## config.mk

```make
export PLATFORM = ihp-sg13g2
export DESIGN_NAME = mist1032isa_uart_rx_frame
export DESIGN_NICKNAME = d
export VERILOG_FILES = /design/src/rtl/mist1032isa_uart_rx_pkg.sv /design/src/rtl/mist1032isa_uart_rx_fifo.sv /design/src/rtl/mist1032isa_uart_rx_frame.sv
export SDC_FILE = /design/constraint.sdc
export NUM_CORES = 1
export LEC_CHECK = 0
export ABC_CLOCK_PERIOD_IN_PS = 3000
export BUFFER_PORTS_ARGS = -buffer_cell sg13g2_buf_2
export CORE_MARGIN = 20
export CORE_UTILIZATION = 55
export CTS_CLUSTER_DIAMETER = 100
export DETAILED_ROUTE_END_ITERATION = 10
export GPL_ROUTABILITY_DRIVEN = 0
export PLACE_DENSITY_LB_ADDON = 0.12
export SLEW_MARGIN = 15
export SYNTH_ARGS = -nofsm -noshare
export SYNTH_HDL_FRONTEND = slang
export SYNTH_HIERARCHICAL = 1
export SYNTH_SLANG_ARGS = --single-unit
```

## constraint.sdc

```tcl
create_clock -name b_bd_clock -period 3 [get_ports b_bd_clock]
set_input_delay 0.15 -clock b_bd_clock [delete_from_list [all_inputs] [get_ports b_bd_clock]]
set_output_delay 0.15 -clock b_bd_clock [all_outputs]
set_load 0.01 [all_outputs]
```

## src/rtl/mist1032isa_uart_rx_pkg.sv

```systemverilog
// Purpose: shared types and constants for the UART receive framer.
// Latency: n/a (types and a pure function only).
// Backpressure: n/a.
package mist1032isa_uart_rx_pkg;

    // Widest supported data field; narrower builds zero-extend into it.
    localparam int MAX_DATA_BITS = 9;

    typedef enum logic [2:0] {
        ST_IDLE      = 3'd0,
        ST_START     = 3'd1,
        ST_DATA      = 3'd2,
        ST_PARITY    = 3'd3,
        ST_STOP      = 3'd4,
        ST_WAIT_HIGH = 3'd5
    } rx_state_t;

    localparam logic [1:0] PAR_NONE = 2'b00;
    localparam logic [1:0] PAR_EVEN = 2'b01;
    localparam logic [1:0] PAR_ODD  = 2'b10;

    typedef struct packed {
        logic                     brk;
        logic                     ferr;
        logic                     perr;
        logic [MAX_DATA_BITS-1:0] data;
    } rx_word_t;

    // Mode 11 is deliberately treated like "none".
    function automatic logic parity_enabled(input logic [1:0] mode);
        return (mode == PAR_EVEN) || (mode == PAR_ODD);
    endfunction

endpackage

```

## src/rtl/mist1032isa_uart_rx_fifo.sv

```systemverilog
// Purpose: generic show-ahead single-clock FIFO; head is visible whenever not empty.
// Latency: a push is visible at the head one edge after it is written.
// Backpressure: push is refused when full unless a pop happens on the same edge.
module mist1032isa_uart_rx_fifo #(
    parameter int W     = 8,
    parameter int DEPTH = 4
) (
    input  logic         b_bd_clock,
    input  logic         inRESET,
    input  logic         push_vld,
    input  logic [W-1:0] push_dat,
    input  logic         pop_rdy,
    output logic [W-1:0] head_dat,
    output logic         full,
    output logic         empty
);
    localparam int AW = $clog2(DEPTH);

    logic [W-1:0] mem [DEPTH];
    logic [AW:0]  wr_ptr;
    logic [AW:0]  rd_ptr;
    logic         do_push;
    logic         do_pop;

    // Extra pointer bit distinguishes full from empty when the indices match.
    assign empty    = (wr_ptr == rd_ptr);
    assign full     = (wr_ptr[AW] != rd_ptr[AW]) && (wr_ptr[AW-1:0] == rd_ptr[AW-1:0]);
    assign do_pop   = pop_rdy && !empty;
    assign do_push  = push_vld && (!full || do_pop);
    assign head_dat = mem[rd_ptr[AW-1:0]];

    // Storage and pointers; storage is cleared so the head reads 0 out of reset.
    always_ff @(posedge b_bd_clock or negedge inRESET) begin
        if (!inRESET) begin
            wr_ptr <= '0;
            rd_ptr <= '0;
            for (int i = 0; i < DEPTH; i++) begin
                mem[i] <= '0;
            end
        end else begin
            if (do_push) begin
                mem[wr_ptr[AW-1:0]] <= push_dat;
                wr_ptr              <= wr_ptr + (AW+1)'(1);
            end
            if (do_pop) begin
                rd_ptr <= rd_ptr + (AW+1)'(1);
            end
        end
    end

endmodule

```

## src/rtl/mist1032isa_uart_rx_frame.sv

```systemverilog
// Purpose: oversampled UART receive framer with parity/framing/break flags; MIST1032ISA_UART_RX_MAJORITY_EN enables 3-sample majority voting.
// Latency: word is pushed one edge after the final stop sample and is at the FIFO head on the edge after that.
// Backpressure: none toward the line; a frame arriving at a full FIFO with no pop is dropped and oOVERRUN is set.
module mist1032isa_uart_rx_frame
    import mist1032isa_uart_rx_pkg::*;
#(
    parameter int OVERSAMPLE = 4,
    parameter int DATA_BITS  = 8,
    parameter int FIFO_DEPTH = 4
) (
    input  logic                 b_bd_clock,
    input  logic                 inRESET,
    input  logic                 iUART_RXD,
    input  logic [1:0]           iPARITY_MODE,
    input  logic                 iSTOP2,
    output logic                 oRX_VALID,
    input  logic                 iRX_READY,
    output logic [DATA_BITS-1:0] oRX_DATA,
    output logic                 oRX_PERR,
    output logic                 oRX_FERR,
    output logic                 oRX_BREAK,
    output logic                 oOVERRUN,
    input  logic                 iOVR_CLR,
    output logic                 oBUSY
);
    localparam int CW = $clog2(OVERSAMPLE);
    localparam int IW = $clog2(DATA_BITS + 1);
    localparam logic [CW-1:0] CNT_HALF = CW'(OVERSAMPLE / 2 - 1);
    localparam logic [CW-1:0] CNT_FULL = CW'(OVERSAMPLE - 1);
    localparam logic [IW-1:0] IDX_LAST = IW'(DATA_BITS - 1);

    logic                 rxd_m;
    logic                 rxd_s;
    logic                 smp;
    rx_state_t            state;
    rx_state_t            state_nxt;
    logic [CW-1:0]        cnt;
    logic [IW-1:0]        idx;
    logic                 stop_idx;
    logic [DATA_BITS-1:0] shreg;
    logic [1:0]           par_mode_q;
    logic                 stop2_q;
    logic                 perr_q;
    logic                 ferr_q;
    logic                 zero_q;
    logic                 cnt_hit;
    logic                 smp_en;
    logic                 last_stop;
    logic                 push_vld;
    rx_word_t             push_word;
    rx_word_t             head;
    logic                 fifo_full;
    logic                 fifo_empty;
    logic                 drop;
    logic                 ovr;
    logic                 unused_head;

    // Two-flop synchroniser for the asynchronous line; idles high.
    always_ff @(posedge b_bd_clock or negedge inRESET) begin
        if (!inRESET) begin
            rxd_m <= 1'b1;
            rxd_s <= 1'b1;
        end else begin
            rxd_m <= iUART_RXD;
            rxd_s <= rxd_m;
        end
    end

`ifdef MIST1032ISA_UART_RX_MAJORITY_EN
    logic rxd_h1;
    logic rxd_h2;

    // History of the synchronised line for the majority vote.
    always_ff @(posedge b_bd_clock or negedge inRESET) begin
        if (!inRESET) begin
            rxd_h1 <= 1'b1;
            rxd_h2 <= 1'b1;
        end else begin
            rxd_h1 <= rxd_s;
            rxd_h2 <= rxd_h1;
        end
    end

    assign smp = (rxd_s & rxd_h1) | (rxd_s & rxd_h2) | (rxd_h1 & rxd_h2);
`else
    assign smp = rxd_s;
`endif

    // Start sample sits half a bit in; every later sample is one full bit later.
    assign cnt_hit = (state == ST_START) ? (cnt == CNT_HALF) : (cnt == CNT_FULL);

    // FSM state register.
    always_ff @(posedge b_bd_clock or negedge inRESET) begin
        if (!inRESET) begin
            state <= ST_IDLE;
        end else begin
            state <= state_nxt;
        end
    end

    // Next-state decode plus sample and end-of-frame strobes.
    always_comb begin
        state_nxt = state;
        smp_en    = 1'b0;
        last_stop = 1'b0;
        case (state)
            ST_IDLE: begin
                if (!rxd_s) state_nxt = ST_START;
            end
            ST_START: begin
                if (cnt_hit) begin
                    smp_en    = 1'b1;
                    state_nxt = smp ? ST_IDLE : ST_DATA;
                end
            end
            ST_DATA: begin
                if (cnt_hit) begin
                    smp_en = 1'b1;
                    if (idx == IDX_LAST) begin
                        state_nxt = parity_enabled(par_mode_q) ? ST_PARITY : ST_STOP;
                    end
                end
            end
            ST_PARITY: begin
                if (cnt_hit) begin
                    smp_en    = 1'b1;
                    state_nxt = ST_STOP;
                end
            end
            ST_STOP: begin
                if (cnt_hit) begin
                    smp_en = 1'b1;
                    if (!stop2_q || stop_idx) begin
                        last_stop = 1'b1;
                        state_nxt = smp ? ST_IDLE : ST_WAIT_HIGH;
                    end
                end
            end
            ST_WAIT_HIGH: begin
                if (rxd_s) state_nxt = ST_IDLE;
            end
            default: state_nxt = ST_IDLE;
        endcase
    end

    // Bit timing, data shift, error accumulation and the registered push strobe.
    always_ff @(posedge b_bd_clock or negedge inRESET) begin
        if (!inRESET) begin
            cnt        <= '0;
            idx        <= '0;
            stop_idx   <= 1'b0;
            shreg      <= '0;
            par_mode_q <= PAR_NONE;
            stop2_q    <= 1'b0;
            perr_q     <= 1'b0;
            ferr_q     <= 1'b0;
            zero_q     <= 1'b1;
            push_vld   <= 1'b0;
            push_word  <= '0;
        end else begin
            push_vld <= 1'b0;
            if (state == ST_IDLE) begin
                // Mode is captured continuously while idle, so the value at start detection sticks.
                cnt        <= '0;
                idx        <= '0;
                stop_idx   <= 1'b0;
                perr_q     <= 1'b0;
                ferr_q     <= 1'b0;
                zero_q     <= 1'b1;
                par_mode_q <= iPARITY_MODE;
                stop2_q    <= iSTOP2;
            end else if (smp_en) begin
                cnt <= '0;
                case (state)
                    ST_DATA: begin
                        shreg  <= {smp, shreg[DATA_BITS-1:1]};
                        idx    <= idx + IW'(1);
                        zero_q <= zero_q & ~smp;
                    end
                    ST_PARITY: begin
                        perr_q <= (^shreg) ^ smp ^ (par_mode_q == PAR_ODD);
                        zero_q <= zero_q & ~smp;
                    end
                    ST_STOP: begin
                        ferr_q   <= ferr_q | ~smp;
                        zero_q   <= zero_q & ~smp;
                        stop_idx <= 1'b1;
                    end
                    default: ;
                endcase
            end else begin
                cnt <= cnt + CW'(1);
            end
            if (last_stop) begin
                push_vld       <= 1'b1;
                push_word.brk  <= zero_q & ~smp;
                push_word.ferr <= ferr_q | ~smp;
                push_word.perr <= perr_q;
                push_word.data <= MAX_DATA_BITS'(shreg);
            end
        end
    end

    mist1032isa_uart_rx_fifo #(
        .W     ($bits(rx_word_t)),
        .DEPTH (FIFO_DEPTH)
    ) u_fifo (
        .b_bd_clock (b_bd_clock),
        .inRESET    (inRESET),
        .push_vld   (push_vld),
        .push_dat   (push_word),
        .pop_rdy    (iRX_READY),
        .head_dat   (head),
        .full       (fifo_full),
        .empty      (fifo_empty)
    );

    assign drop = push_vld && fifo_full && !iRX_READY;

    // Sticky overrun; a drop on the clear edge keeps it set.
    always_ff @(posedge b_bd_clock or negedge inRESET) begin
        if (!inRESET) begin
            ovr <= 1'b0;
        end else if (drop) begin
            ovr <= 1'b1;
        end else if (iOVR_CLR) begin
            ovr <= 1'b0;
        end
    end

    assign oRX_VALID   = !fifo_empty;
    assign oRX_DATA    = head.data[DATA_BITS-1:0];
    assign oRX_PERR    = head.perr;
    assign oRX_FERR    = head.ferr;
    assign oRX_BREAK   = head.brk;
    assign oOVERRUN    = ovr;
    assign oBUSY       = (state != ST_IDLE);
    assign unused_head = ^(head.data >> DATA_BITS);

endmodule
```

## Yosys cells after proc, flatten, opt, wreduce, memory -nomap -nowiden

Cells that the tools add are included.

- Add/subtract/negate cells: 4
- Magnitude comparators: 3
- Equality and inequality tests: 21
- Multiplexer cells: 44
- Bitwise gates (word level): 8
- Reduce and logical (&&, ||, !) cells: 30

Operators by type and width:

| operator | number |
|---|---|
| $bwmux 48 | 1 |
| $mux 12 | 3 |
| $mux 3 | 10 |
| $bmux 12 s2 | 1 |
| $demux 12 s2 | 1 |
| $mux 1 | 21 |
| $pmux 3 s6 | 1 |
| $ne 2x2->1 const B | 8 |
| $mux 4 | 3 |
| $reduce_bool 2->1 | 6 |
| $reduce_and 2->1 | 4 |
| $reduce_and 8->1 | 1 |
| $reduce_xor 8->1 | 1 |
| $add 3x1->3 const B | 2 |
| $eq 3x2->1 const B | 2 |
| $eq 3x3->1 const B | 2 |
| $ge 3x3->1 const B | 2 |
| $logic_and 1x1->1 | 6 |
| $mux 2 | 3 |
| $not 2->3 | 2 |
| $add 4x1->4 const B | 1 |
| $eq 2x1->1 const B | 2 |
| $eq 2x2->1 const B | 2 |
| $eq 4x3->1 const B | 1 |
| 17 further kinds | 24 |

- Flip-flop bits (word level): 93
- Input port bits: 8
- Output and inout port bits: 14
- Word-level logic and storage cells: 134

## Depth between registers and ports, before layout

Gate-level depths: netlist of the first run.

- Depth after elaboration: 6
- Gate-level depth with buffers: 7
- Gate-level depth less buffers: 5

## Modules after synthesis

Netlist of the first run, hierarchy kept.

Modules (own cells, without submodules):

| module | instances | cells each | area each (um^2) |
|---|---|---|---|
| mist1032isa_uart_rx_fifo | 1 | 148 | 4461.6 |
| mist1032isa_uart_rx_frame | 1 | 154 | 3282.2 |

## Worst setup path after synthesis of the first run

No wires, ideal clock.

- Path kind: register to register
- Start: register u_fifo.rd_ptr[0]
- End: register u_fifo/mem[12] in the netlist's numbering
- Arrival: 1085 ps
- Required time: 2878 ps
- Slack: 1793 ps
- Cell stages (with the launch flop): 7
- Path buffers: 2
- Cell sequence: dfrbpq_1 buf_16 xnor2_1 nand4_1 nand4_1 buf_8 mux2_1

- Longest elaborated chain between the ends: 5

RTL lines:

| item | line | text |
|---|---|---|
| from (decl) | mist1032isa_uart_rx_fifo.sv:21 | `logic [AW:0] rd_ptr;` |
| from (signal assigned) | mist1032isa_uart_rx_fifo.sv:46 | `rd_ptr <= rd_ptr + (AW+1)'(1);` |
| $eq 3x3->1 or $eq 2x2->1 (tied branches) | mist1032isa_uart_rx_fifo.sv:26, mist1032isa_uart_rx_fifo.sv:27 |  |
| $logic_not 1->1 or $logic_and 1x1->1 (tied branches) | mist1032isa_uart_rx_fifo.sv:28, mist1032isa_uart_rx_fifo.sv:27 |  |
| $logic_and 1x1->1 or $logic_not 1->1 (tied branches) | mist1032isa_uart_rx_fifo.sv:28, mist1032isa_uart_rx_fifo.sv:29 |  |
| $logic_or 1x1->1 * | mist1032isa_uart_rx_fifo.sv:29 | `assign do_push = push_vld && (!full \|\| do_pop);` |
| $logic_and 1x1->1 * | mist1032isa_uart_rx_fifo.sv:29 |  |
| to (signal, indexed assignment) | mist1032isa_uart_rx_fifo.sv:42 | `mem[wr_ptr[AW-1:0]] <= push_dat;` |
| to (decl) | mist1032isa_uart_rx_fifo.sv:19 | `logic [W-1:0] mem [DEPTH];` |

Mark *: on every way between the ends. The rest lies on a longest branch, timed or not.
A chain may end at the register's enable or synchronous reset.

## Final worst setup path of the first run

- Start: register u_fifo.rd_ptr[0]
- End: output oRX_DATA[5]

- Longest elaborated chain between the ends: 4

RTL lines:

| item | line | text |
|---|---|---|
| $not 2->3 (implied by the code) | mist1032isa_uart_rx_fifo.sv:30 | `assign head_dat = mem[rd_ptr[AW-1:0]];` |
| $bmux 12 s2 | mist1032isa_uart_rx_fifo.sv:30 |  |
| $mux 12 (implied by the code) (2 in a row) | mist1032isa_uart_rx_fifo.sv:30 |  |
| to (decl) | mist1032isa_uart_rx_frame.sv:18 | `output logic [DATA_BITS-1:0] oRX_DATA,` |

No other way between the ends. The select of a mux whose other input is x is not followed.

==> results.ini, run 1 <==
[drt]
dr_total_vias=2235
firstDrtPassIters=4
routed_wl_mm=9.54
wire_per_inst_um=27.0
drt_iter0_markers=89
avgViaCountPerCell=6.33
detail-route-antenna-nets=0
drcViolationCount=0

[timing]
finClkSkew_ps=5.29
slew_headroom_pct=82.7
worst_slew_pin_slew_ps=434
fin_crit_sh_pct=55.5
max_freq_mhz=600
fin_crit_ps=1670
drv_fanout=1
rsz0062_at_grt=false
setup_viol=0
drv_slew=0
setup-tns-final_ps=0
finalHoldViolations=0

[worst_hold_path]
hold_class=in2async

[clock_network]
postCtsHoldBufs=5
clk_path_buf_depth=2
clkTransAtPathRegs_ps=30
root_buffer=buf_4
cts_max_level=4
cts_tree=done
cts_sinks=89
post_cts_resized=0
numCtsBuffers=17
cts_setup_buffers=0
clk_latency_ps=330

[die]
die_h_um=156
coreArea_um2=13100
rows=30
die_area_um2=24400
die_w_um=156
pin_count=22
initial_core_util_pct=56.6
nWellTaps=0

[global_route]
antenna_found_initial=0
grt_pass1_vias=2523
grt_start_max_net_pins=17
grt_overflow=0
grt.total_usage_pct=5.88
grt_pass1_wl_mm=16.1

[layout]
drive_gt1_share_pct=12.7
fin_util_pct=61.1
fin_nets=356
multi_input_area_um2=2670
diodes=0
area_growth_pct=7.79
final_cells=353
fill_cells=619
seq_area_um2=4360
design_area_um2=8010

[status]
status=finished with violations
violations=fanout limit

[placed_design]
place_inst=323
dp_hpwl_mm=7.00
placedInstanceArea_um2=7480
port_buffers=21

[critical_path]
worstRegToRegCells=5
reg2reg_slack_ps=1360
crit_start=u_fifo/rd_ptr[0]$_DFFE_PN0P_
arrival_ps=1520
r2r_start=u_fifo/rd_ptr[0]$_DFFE_PN0P_
cp.required_ps=2850
start_kind=flop
cp_slowest_stage_delay_ps=410
crit_slowest_cell=buf_1
cp.buffers_inverters=2
critical_path_class=reg2out
path_max_fanout=8
crit_chain=buf_1, mux4_1, buf_2
worstSetupEndpointType=output pin
r2r-end=u_fifo/mem[5]$_DFFE_PN0P_
crit_family=buffers and inverters
critical_path_depth=3

[logic_synthesis]
yosys_warnings=4
synthCells=292
synth_area_um2=7430
post_synth.cell_area_avg_um2=25.4
synth_fp_nets=300

[power_and_ir_drop]
power_density_nw_per_um2=391
power.leakage_nw=372
ir_worst_vdd_mv=2.46

[job]
drv_cap=0

[metal layers]
metal	routed length [µm]	vias to the layer above	GRT usage [%]
Metal4	11	0	0
Metal5	0	-	0
Metal2	5330	1004	15.0
Metal3	4200	2	9.19
Metal1	-	1229	-
[registers in the layout, indices dropped and copies added, names as in the netlist]
name           cells
idx                4
par_mode_q         2
perr_q             1
shreg              8
stop2_q            1
rxd_s              1
ferr_q             1
u_fifo/mem        44
oOVERRUN           1
state              3
u_fifo/wr_ptr      3
stop_idx           1
push_vld           1
zero_q             1
cnt                2
rxd_m              1
u_fifo/rd_ptr      3
push_word         11
[worst reg2reg max path: cells and delay by family (launching register included)]
kind	cells	stage delay (ps)
flops	1	330
xor+xnor	1	180
mux	1	190
buf+inv	1	250
simple gates	2	570
[metrics by stage]
stage | worst slack, ps | total power, mW | hold slack [ps]
2_1_floorplan | 1800 | 2.39 | 184
3_3_place_gp | 1430 | 2.45 | 184
3_5_place_dp | 1380 | 2.46 | 184
4_1_cts | 1310 | 3.15 | 0.130
5_1_grt | 1250 | 3.26 | 42.1
6_report | 1330 | 3.13 | 53.2
[final cells by class]
cell class	count	area share (%)
clock inverters	7	0.476
inverters	12	0.816
flip-flops and latches	89	54.4
clock buffers	17	4.89
repair buffers	53	5.98
multi-input cells	175	33.4
[where the power goes]
group / internal (mW) / switching, mW
Combinational: 0.342 / 0.231
Clock: 0.409 / 0.284
Sequential: 1.78 / 0.0913
Total: 2.53 / 0.606
[worst max path at each step]
stage | end | slack, ps
after detailed placement | u_fifo/mem[47]$_DFFE_PN0P_ | 1380
after global placement | u_fifo/mem[4]$_DFFE_PN0P_ | 1430
after floorplan | u_fifo/mem[12]$_DFFE_PN0P_ | 1800
final | oRX_DATA[5] | 1330
after CTS | oRX_DATA[5] | 1310
after global routing | oRX_DATA[7] | 1250
[placed cells by master, fill, tap and decap left out]
master / count
nor3_1: 3
nand3b_1: 2
buf_2: 22
a21o_1: 3
nand2_1: 9
a221oi_1: 2
and4_1: 2
dlygate4sd3_1: 6
nand2b_1: 4
nand4_1: 5
xnor2_1: 18
xor2_1: 7
inv_1: 19
buf_8: 16
or2_1: 1
buf_1: 25
nand3_1: 6
buf_4: 1
nand2_2: 1
mux2_2: 3
o21ai_1: 9
nor3_2: 2
nor2_1: 13
and3_1: 1
or3_1: 2
a21oi_1: 6
nor2b_1: 3
mux4_1: 11
dfrbpq_1: 89
mux2_1: 62
Note: power is estimated with default switching activity, not from simulation.
==> run 2, diff against run 1 <==
--- a/config.mk
+++ b/config.mk
@@ -5,7 +5,7 @@
 export SDC_FILE = /design/constraint.sdc
 export NUM_CORES = 1
 export LEC_CHECK = 0
-export ABC_CLOCK_PERIOD_IN_PS = 3000
+export ABC_CLOCK_PERIOD_IN_PS = 1540
 export BUFFER_PORTS_ARGS = -buffer_cell sg13g2_buf_2
 export CORE_MARGIN = 20
 export CORE_UTILIZATION = 55
==> constraint.sdc (replaced) <==
create_clock -name b_bd_clock -period 1.54 [get_ports b_bd_clock]
set_input_delay 0.077 -clock b_bd_clock [delete_from_list [all_inputs] [get_ports b_bd_clock]]
set_output_delay 0.077 -clock b_bd_clock [all_outputs]
set_load 0.01 [all_outputs]
==> run 2 against run 1 <==
The flow still finishes with violations (fanout limit). Critical endpoint is now u_fifo/mem[26]$_DFFE_PN0P_. Wire length rose by 4.7%. Cell area increased by 1.4%. Largest power group unchanged. Core utilization is 0.89 points higher.
==> results.ini, run 2 (synthesis gave the netlist of run 1 again) <==
[layout]
largestRegisters=u_fifo/mem (44), push_word (11), shreg (8)  ; unchanged
area_growth_pct=9.35  ; was 7.79%
final_common_cell=dfrbpq_1  ; unchanged
fin_nets=362  ; was 356
drive_gt1_share_pct=14.5  ; was 12.7%
diodes=0  ; unchanged
final_cells=359  ; was 353
final_cell_mix=89 x dfrbpq_1, 62 x mux2_1, 23 x buf_2, 23 x buf_1, 19 x inv_1  ; was 89 x dfrbpq_1, 62 x mux2_1, 25 x buf_1
largest_reg_flops=44  ; unchanged
design_area_um2=8120  ; was 8010 µm²
fin_util_pct=61.9  ; was 61.1%
regMostFlops=u_fifo/mem  ; unchanged

[timing]
fin_crit_ps=1370
drv_fanout=1  ; unchanged
max_freq_mhz=728
finClkSkew_ps=7.62  ; was 5.29 ps
drv_slew=0  ; unchanged
fin_crit_sh_pct=89.2
slew_headroom_pct=85.7  ; was 82.7%
setup-tns-final_ps=0  ; unchanged
setup_viol=0  ; unchanged
rsz0062_at_grt=false  ; unchanged
finalHoldViolations=0  ; unchanged
worst_slew_pin_slew_ps=358  ; was 434 ps

[die]
die_area_um2=24400  ; unchanged
initial_core_util_pct=56.6  ; unchanged
nWellTaps=0  ; unchanged
pin_count=22  ; unchanged
rows=30  ; unchanged
coreArea_um2=13100  ; unchanged
die_w_um=156  ; unchanged
die_h_um=156  ; unchanged

[global_route]
grt_start_max_net_pins=17  ; unchanged
grt_pass1_vias=2549  ; was 2523
antenna_found_initial=0  ; unchanged
grt_overflow=0  ; unchanged
grt_pass1_wl_mm=16.2  ; was 16.1 mm
grt.total_usage_pct=5.96  ; was 5.88%

[critical_path]
crit_family=simple AND/OR/NAND/NOR gates  ; was buffers and inverters
path_max_fanout=8  ; unchanged
arrival_ps=1590  ; was 1520 ps
worstSetupEndpointType=flop  ; was output pin
cp_slowest_stage_delay_ps=310  ; was 410 ps
cp.buffers_inverters=1  ; was 2
start_kind=flop  ; unchanged
cp.required_ps=1750  ; was 2850 ps
crit_slowest_cell=nand4_1  ; was buf_1
critical_path_class=reg2reg  ; was reg2out
crit_chain=xnor2_1, nand4_1, and4_1, buf_4, mux2_1  ; was buf_1, mux4_1, buf_2

[drt]
wl_metal2_mm=5.49  ; was 5.33 mm
drcViolationCount=0  ; unchanged
drt_iter0_markers=96  ; was 89
avgViaCountPerCell=6.41  ; was 6.33
top_layer_used=Metal4  ; unchanged
routed_wl_mm=9.99  ; was 9.54 mm
detail-route-antenna-nets=0  ; unchanged
wl_metal3_mm=4.41  ; was 4.20 mm
firstDrtPassIters=4  ; unchanged
dr_total_vias=2301  ; was 2235
metal4WireLength_um=88  ; was 11 µm
wire_per_inst_um=27.8  ; was 27.0 µm

[placed_design]
placedInstanceArea_um2=7570  ; was 7480 µm²
port_buffers=21  ; unchanged
dp_hpwl_mm=7.14  ; was 7.00 mm
place_inst=328  ; was 323

[clock_network]
clk_latency_ps=330  ; about the same
numCtsBuffers=17  ; unchanged
cts_max_level=4  ; unchanged
cts_setup_buffers=0  ; unchanged
clk_path_buf_depth=2  ; unchanged
cts_tree=done  ; unchanged
clkTransAtPathRegs_ps=40  ; was 30 ps
cts_sinks=89  ; unchanged
root_buffer=buf_4  ; unchanged

[power_and_ir_drop]
p_clk_share_pct=22.2  ; was 22.1%
power.net_switching_mw=1.22  ; was 0.606 mW
power_frac_seq_pct=58.8  ; was 59.6%
switching_share_pct=19.8  ; was 19.3%
power.leakage_nw=364  ; was 372 nW
ir_worst_vdd_mv=7.71  ; was 2.46 mV
p_int_mw=4.93  ; was 2.53 mW
combPwrFrac_pct=19.0  ; was 18.3%
power_density_nw_per_um2=757  ; was 391 nW/µm²
p_total_mw=6.15  ; was 3.13 mW

[job]
drv_cap=0  ; unchanged

[status]
violations=fanout limit  ; unchanged
status=finished with violations  ; unchanged

[worst_hold_path]
hold_class=reg2reg  ; was in2async

## run 2: cell count changes in the layout (fill, tap and decap cells not counted), sizes merged
cell | before | now
buf | 64 | 69
dlygate4sd3 | 6 | 7
## run 2: area by class of cell
type	count	area [µm²]
clock inverter	7	38.1
fill	626	4990
multi-input combinational	175	2670
sequential	89	4360
clock buffer	17	392
timing repair buffer	59	595
inverter	12	65.3
## run 2: power by group through the flow
stage	combinational (mW)	sequential [mW]	clock (mW)
after floorplan	1.04	3.60	0
after global placement	1.15	3.65	0
after detailed placement	1.17	3.65	0
after CTS	1.18	3.62	1.39
after global routing	1.27	3.64	1.48
final	1.17	3.62	1.37
## run 2: worst paths after layout
kind / from / depth (start not counted) / end / slack [ps]
worst max-delay path: u_fifo/wr_ptr[0]$_DFFE_PN0P_ / 5 / u_fifo/mem[26]$_DFFE_PN0P_ / 170
worst min-delay path: rxd_m$_DFF_PN1_ / 0 / rxd_s$_DFF_PN1_ / 190
worst max register to register: u_fifo/wr_ptr[0]$_DFFE_PN0P_ / 5 / u_fifo/mem[26]$_DFFE_PN0P_ / 170
worst min register to register: rxd_m$_DFF_PN1_ / 0 / rxd_s$_DFF_PN1_ / 190
max in group asynchronous: inRESET / 4 / u_fifo/rd_ptr[0]$_DFFE_PN0P_ / 720
min in group asynchronous: inRESET / 2 / cnt[1]$_DFF_PN0_ / 330
## run 2: metal layers
metal / vias to the layer above / GRT usage [%]
Metal4: 0 / 0
Metal5: - / 0
Metal3: 16 / 9.27
Metal1: 1246 / -
Metal2: 1039 / 15.3
## run 2: through the flow
| step | setup slack (ps) | hold WS, ps |
|---|---|---|
| after floorplan | 336 | 128 |
| after global placement | 174 | 184 |
| after detailed placement | 173 | 186 |
| after CTS | 58.1 | 193 |
| after global routing | 67.7 | 200 |
| final | 166 | 195 |
## run 2: repair_timing
action,in CTS,in global routing
hold endpoints to repair,11,0
gates resized for setup,2,1
setup endpoints to repair,8,1
hold buffers,7,0
pin swaps,0,0
## run 2: worst reg2reg max path, stage delays in order (launching register included)
cell and delay (ps):
dfrbpq_1 240, xnor2_1 150, nand4_1 310, and4_1 260
buf_4 150, mux2_1 150
==> run 3, diff against run 2 <==
--- a/config.mk
+++ b/config.mk
@@ -5,10 +5,10 @@
 export SDC_FILE = /design/constraint.sdc
 export NUM_CORES = 1
 export LEC_CHECK = 0
-export ABC_CLOCK_PERIOD_IN_PS = 1540
+export ABC_CLOCK_PERIOD_IN_PS = 1700
 export BUFFER_PORTS_ARGS = -buffer_cell sg13g2_buf_2
 export CORE_MARGIN = 20
-export CORE_UTILIZATION = 55
+export CORE_UTILIZATION = 65
 export CTS_CLUSTER_DIAMETER = 100
 export DETAILED_ROUTE_END_ITERATION = 10
 export GPL_ROUTABILITY_DRIVEN = 0
==> constraint.sdc (replaced) <==
create_clock -name b_bd_clock -period 1.7 [get_ports b_bd_clock]
set_input_delay 0.085 -clock b_bd_clock [delete_from_list [all_inputs] [get_ports b_bd_clock]]
set_output_delay 0.085 -clock b_bd_clock [all_outputs]
set_load 0.01 [all_outputs]
==> run 3 against run 2 <==
The flow still finishes with violations (fanout limit). Via count down 0.22%. Critical path type unchanged. Critical path depth unchanged. Non-clock buffer count down 2. Hold slack about the same. Combinational power down 11%. Largest cell class unchanged. First-iteration DRC count up 14%. Final cell count down 0.56%. Largest power group unchanged.
==> results.ini, run 3 (synthesis gave the netlist of run 1 again) <==
[critical_path]
critical_path_class=reg2reg  ; unchanged
start_kind=flop  ; unchanged
cp.required_ps=1920  ; was 1750 ps
reg2reg_slack_ps=160  ; was 170 ps
r2r_start=u_fifo/rd_ptr[1]$_DFFE_PN0P_  ; was u_fifo/wr_ptr[0]$_DFFE_PN0P_
arrival_ps=1760  ; was 1590 ps
worstRegToRegCells=5  ; unchanged
crit_start=u_fifo/rd_ptr[1]$_DFFE_PN0P_  ; was u_fifo/wr_ptr[0]$_DFFE_PN0P_
path_max_fanout=8  ; unchanged
worstSetupEndpointType=flop  ; unchanged

[clock_network]
numCtsBuffers=17  ; unchanged
clkTransAtPathRegs_ps=40  ; about the same
clk_latency_ps=340  ; was 330 ps
cts_sinks=89  ; unchanged
clk_path_buf_depth=2  ; unchanged
cts_max_level=4  ; unchanged
cts_tree=done  ; unchanged
root_buffer=buf_4  ; unchanged

[die]
nWellTaps=0  ; unchanged
die_h_um=147  ; was 156 µm
die_w_um=147  ; was 156 µm
rows=27  ; was 30
coreArea_um2=10900  ; was 13100 µm²
die_area_um2=21600  ; was 24400 µm²
initial_core_util_pct=68.3  ; was 56.6%
pin_count=22  ; unchanged

[timing]
setup-tns-final_ps=0  ; unchanged
drv_fanout=1  ; unchanged
fin_crit_ps=1540  ; was 1370 ps
fin_crit_sh_pct=90.7  ; was 89.2%
setup_viol=0  ; unchanged
finClkSkew_ps=2.95  ; was 7.62 ps
rsz0062_at_grt=false  ; unchanged
finalHoldViolations=0  ; unchanged
worst_slew_pin_slew_ps=458  ; was 358 ps
max_freq_mhz=648  ; was 728 MHz
drv_slew=0  ; unchanged
hold_slack_ps=195  ; about the same
slew_headroom_pct=81.7  ; was 85.7%

[power_and_ir_drop]
power_density_nw_per_um2=691  ; was 757 nW/µm²
combPwrFrac_pct=18.7  ; was 19.0%
ir_worst_vdd_mv=8.42  ; was 7.71 mV
p_total_mw=5.57  ; was 6.15 mW
power.net_switching_mw=1.10  ; was 1.22 mW
p_clk_share_pct=22.2  ; about the same
power_frac_seq_pct=59.1  ; was 58.8%
p_int_mw=4.47  ; was 4.93 mW
switching_share_pct=19.8  ; about the same
power.leakage_nw=230  ; was 364 nW

[layout]
multi_input_area_um2=2670  ; unchanged
area_growth_pct=8.35  ; was 9.35%
drive_gt1_share_pct=13.2  ; was 14.5%
fin_nets=360  ; was 362
diodes=0  ; unchanged
design_area_um2=8050  ; was 8120 µm²
largest_reg_flops=44  ; unchanged
seq_area_um2=4360  ; unchanged
final_common_cell=dfrbpq_1  ; unchanged
regMostFlops=u_fifo/mem  ; unchanged
largestRegisters=u_fifo/mem (44), push_word (11), shreg (8)  ; unchanged
fill_cells=439  ; was 626
final_cell_mix=89 x dfrbpq_1, 62 x mux2_1, 26 x buf_1  ; was 89 x dfrbpq_1, 62 x mux2_1, 23 x buf_2, 23 x buf_1, 19 x inv_1
fin_util_pct=74.0  ; was 61.9%

[worst_hold_path]
hold_depth=0  ; unchanged
hold_start=rxd_m$_DFF_PN1_  ; unchanged
hold_class=reg2reg  ; unchanged

[global_route]
antenna_found_initial=0  ; unchanged
grt.total_usage_pct=6.64  ; was 5.96%
grt_pass1_vias=2489  ; was 2549
grt_start_max_net_pins=17  ; unchanged
grt_pass1_wl_mm=16.0  ; was 16.2 mm
grt_overflow=0  ; unchanged

[status]
status=finished with violations  ; unchanged
violations=fanout limit  ; unchanged

[placed_design]
port_buffers=21  ; unchanged
placedInstanceArea_um2=7500  ; was 7570 µm²
dp_hpwl_mm=7.17  ; was 7.14 mm

[drt]
firstDrtPassIters=5  ; was 4
dr_total_vias=2296  ; was 2301
detail-route-antenna-nets=0  ; unchanged
drcViolationCount=0  ; unchanged
wire_per_inst_um=27.6  ; was 27.8 µm
routed_wl_mm=9.86  ; was 9.99 mm
avgViaCountPerCell=6.43  ; was 6.41
drt_iter0_markers=109  ; was 96

[job]
drv_cap=0  ; unchanged

## run 3: area by class of cell
class                      instances  area share, %
timing repair buffer              57           6.47
inverter                          12          0.811
sequential                        89           54.2
clock inverter                     7          0.473
clock buffer                      17           4.87
multi-input combinational        175           33.2
## run 3: final timing paths
path,end
setup reg to reg,u_fifo/mem[41]$_DFFE_PN0P_
min in group asynchronous,cnt[0]$_DFF_PN0_
hold / removal,rxd_s$_DFF_PN1_
setup / recovery,u_fifo/mem[41]$_DFFE_PN0P_
max in group asynchronous,u_fifo/mem[21]$_DFFE_PN0P_
hold reg to reg,rxd_s$_DFF_PN1_
## run 3: critical path, cell delays in order (launching register included)
cell,delay (ps)
dfrbpq_1,280
xnor2_1,170
nand4_1,290
nand4_1,220
buf_1,250
mux2_1,210
## run 3: repair_timing
action	in CTS	in global routing
hold buffers	7	0
endpoints found under the setup margin	4	0
resized for setup	1	0
endpoints found under the hold margin	11	0
setup buffers	0	0
## run 3: routing by layer
layer / routed length (µm) / global-route usage (%)
Metal2: 5430 / 17.2
Metal3: 4260 / 10.1
Metal4: 165 / 0.107
Metal5: 0 / 0
## run 3: power groups by stage
stage          Clock (mW)  Combinational, mW  Sequential, mW
6_report             1.24               1.04            3.29
5_1_grt              1.34               1.12            3.31
4_1_cts              1.26               1.04            3.29
3_5_place_dp            0               1.03            3.32
3_3_place_gp            0               1.00            3.31
2_1_floorplan           0              0.946            3.27
## run 3: stage by stage
stage                     worst slack (ps)  std cells
after floorplan                        496        292
after global placement                 246        326
after detailed placement               177        326
after CTS                              152        357
after global routing                  13.3        357
final                                  158        357
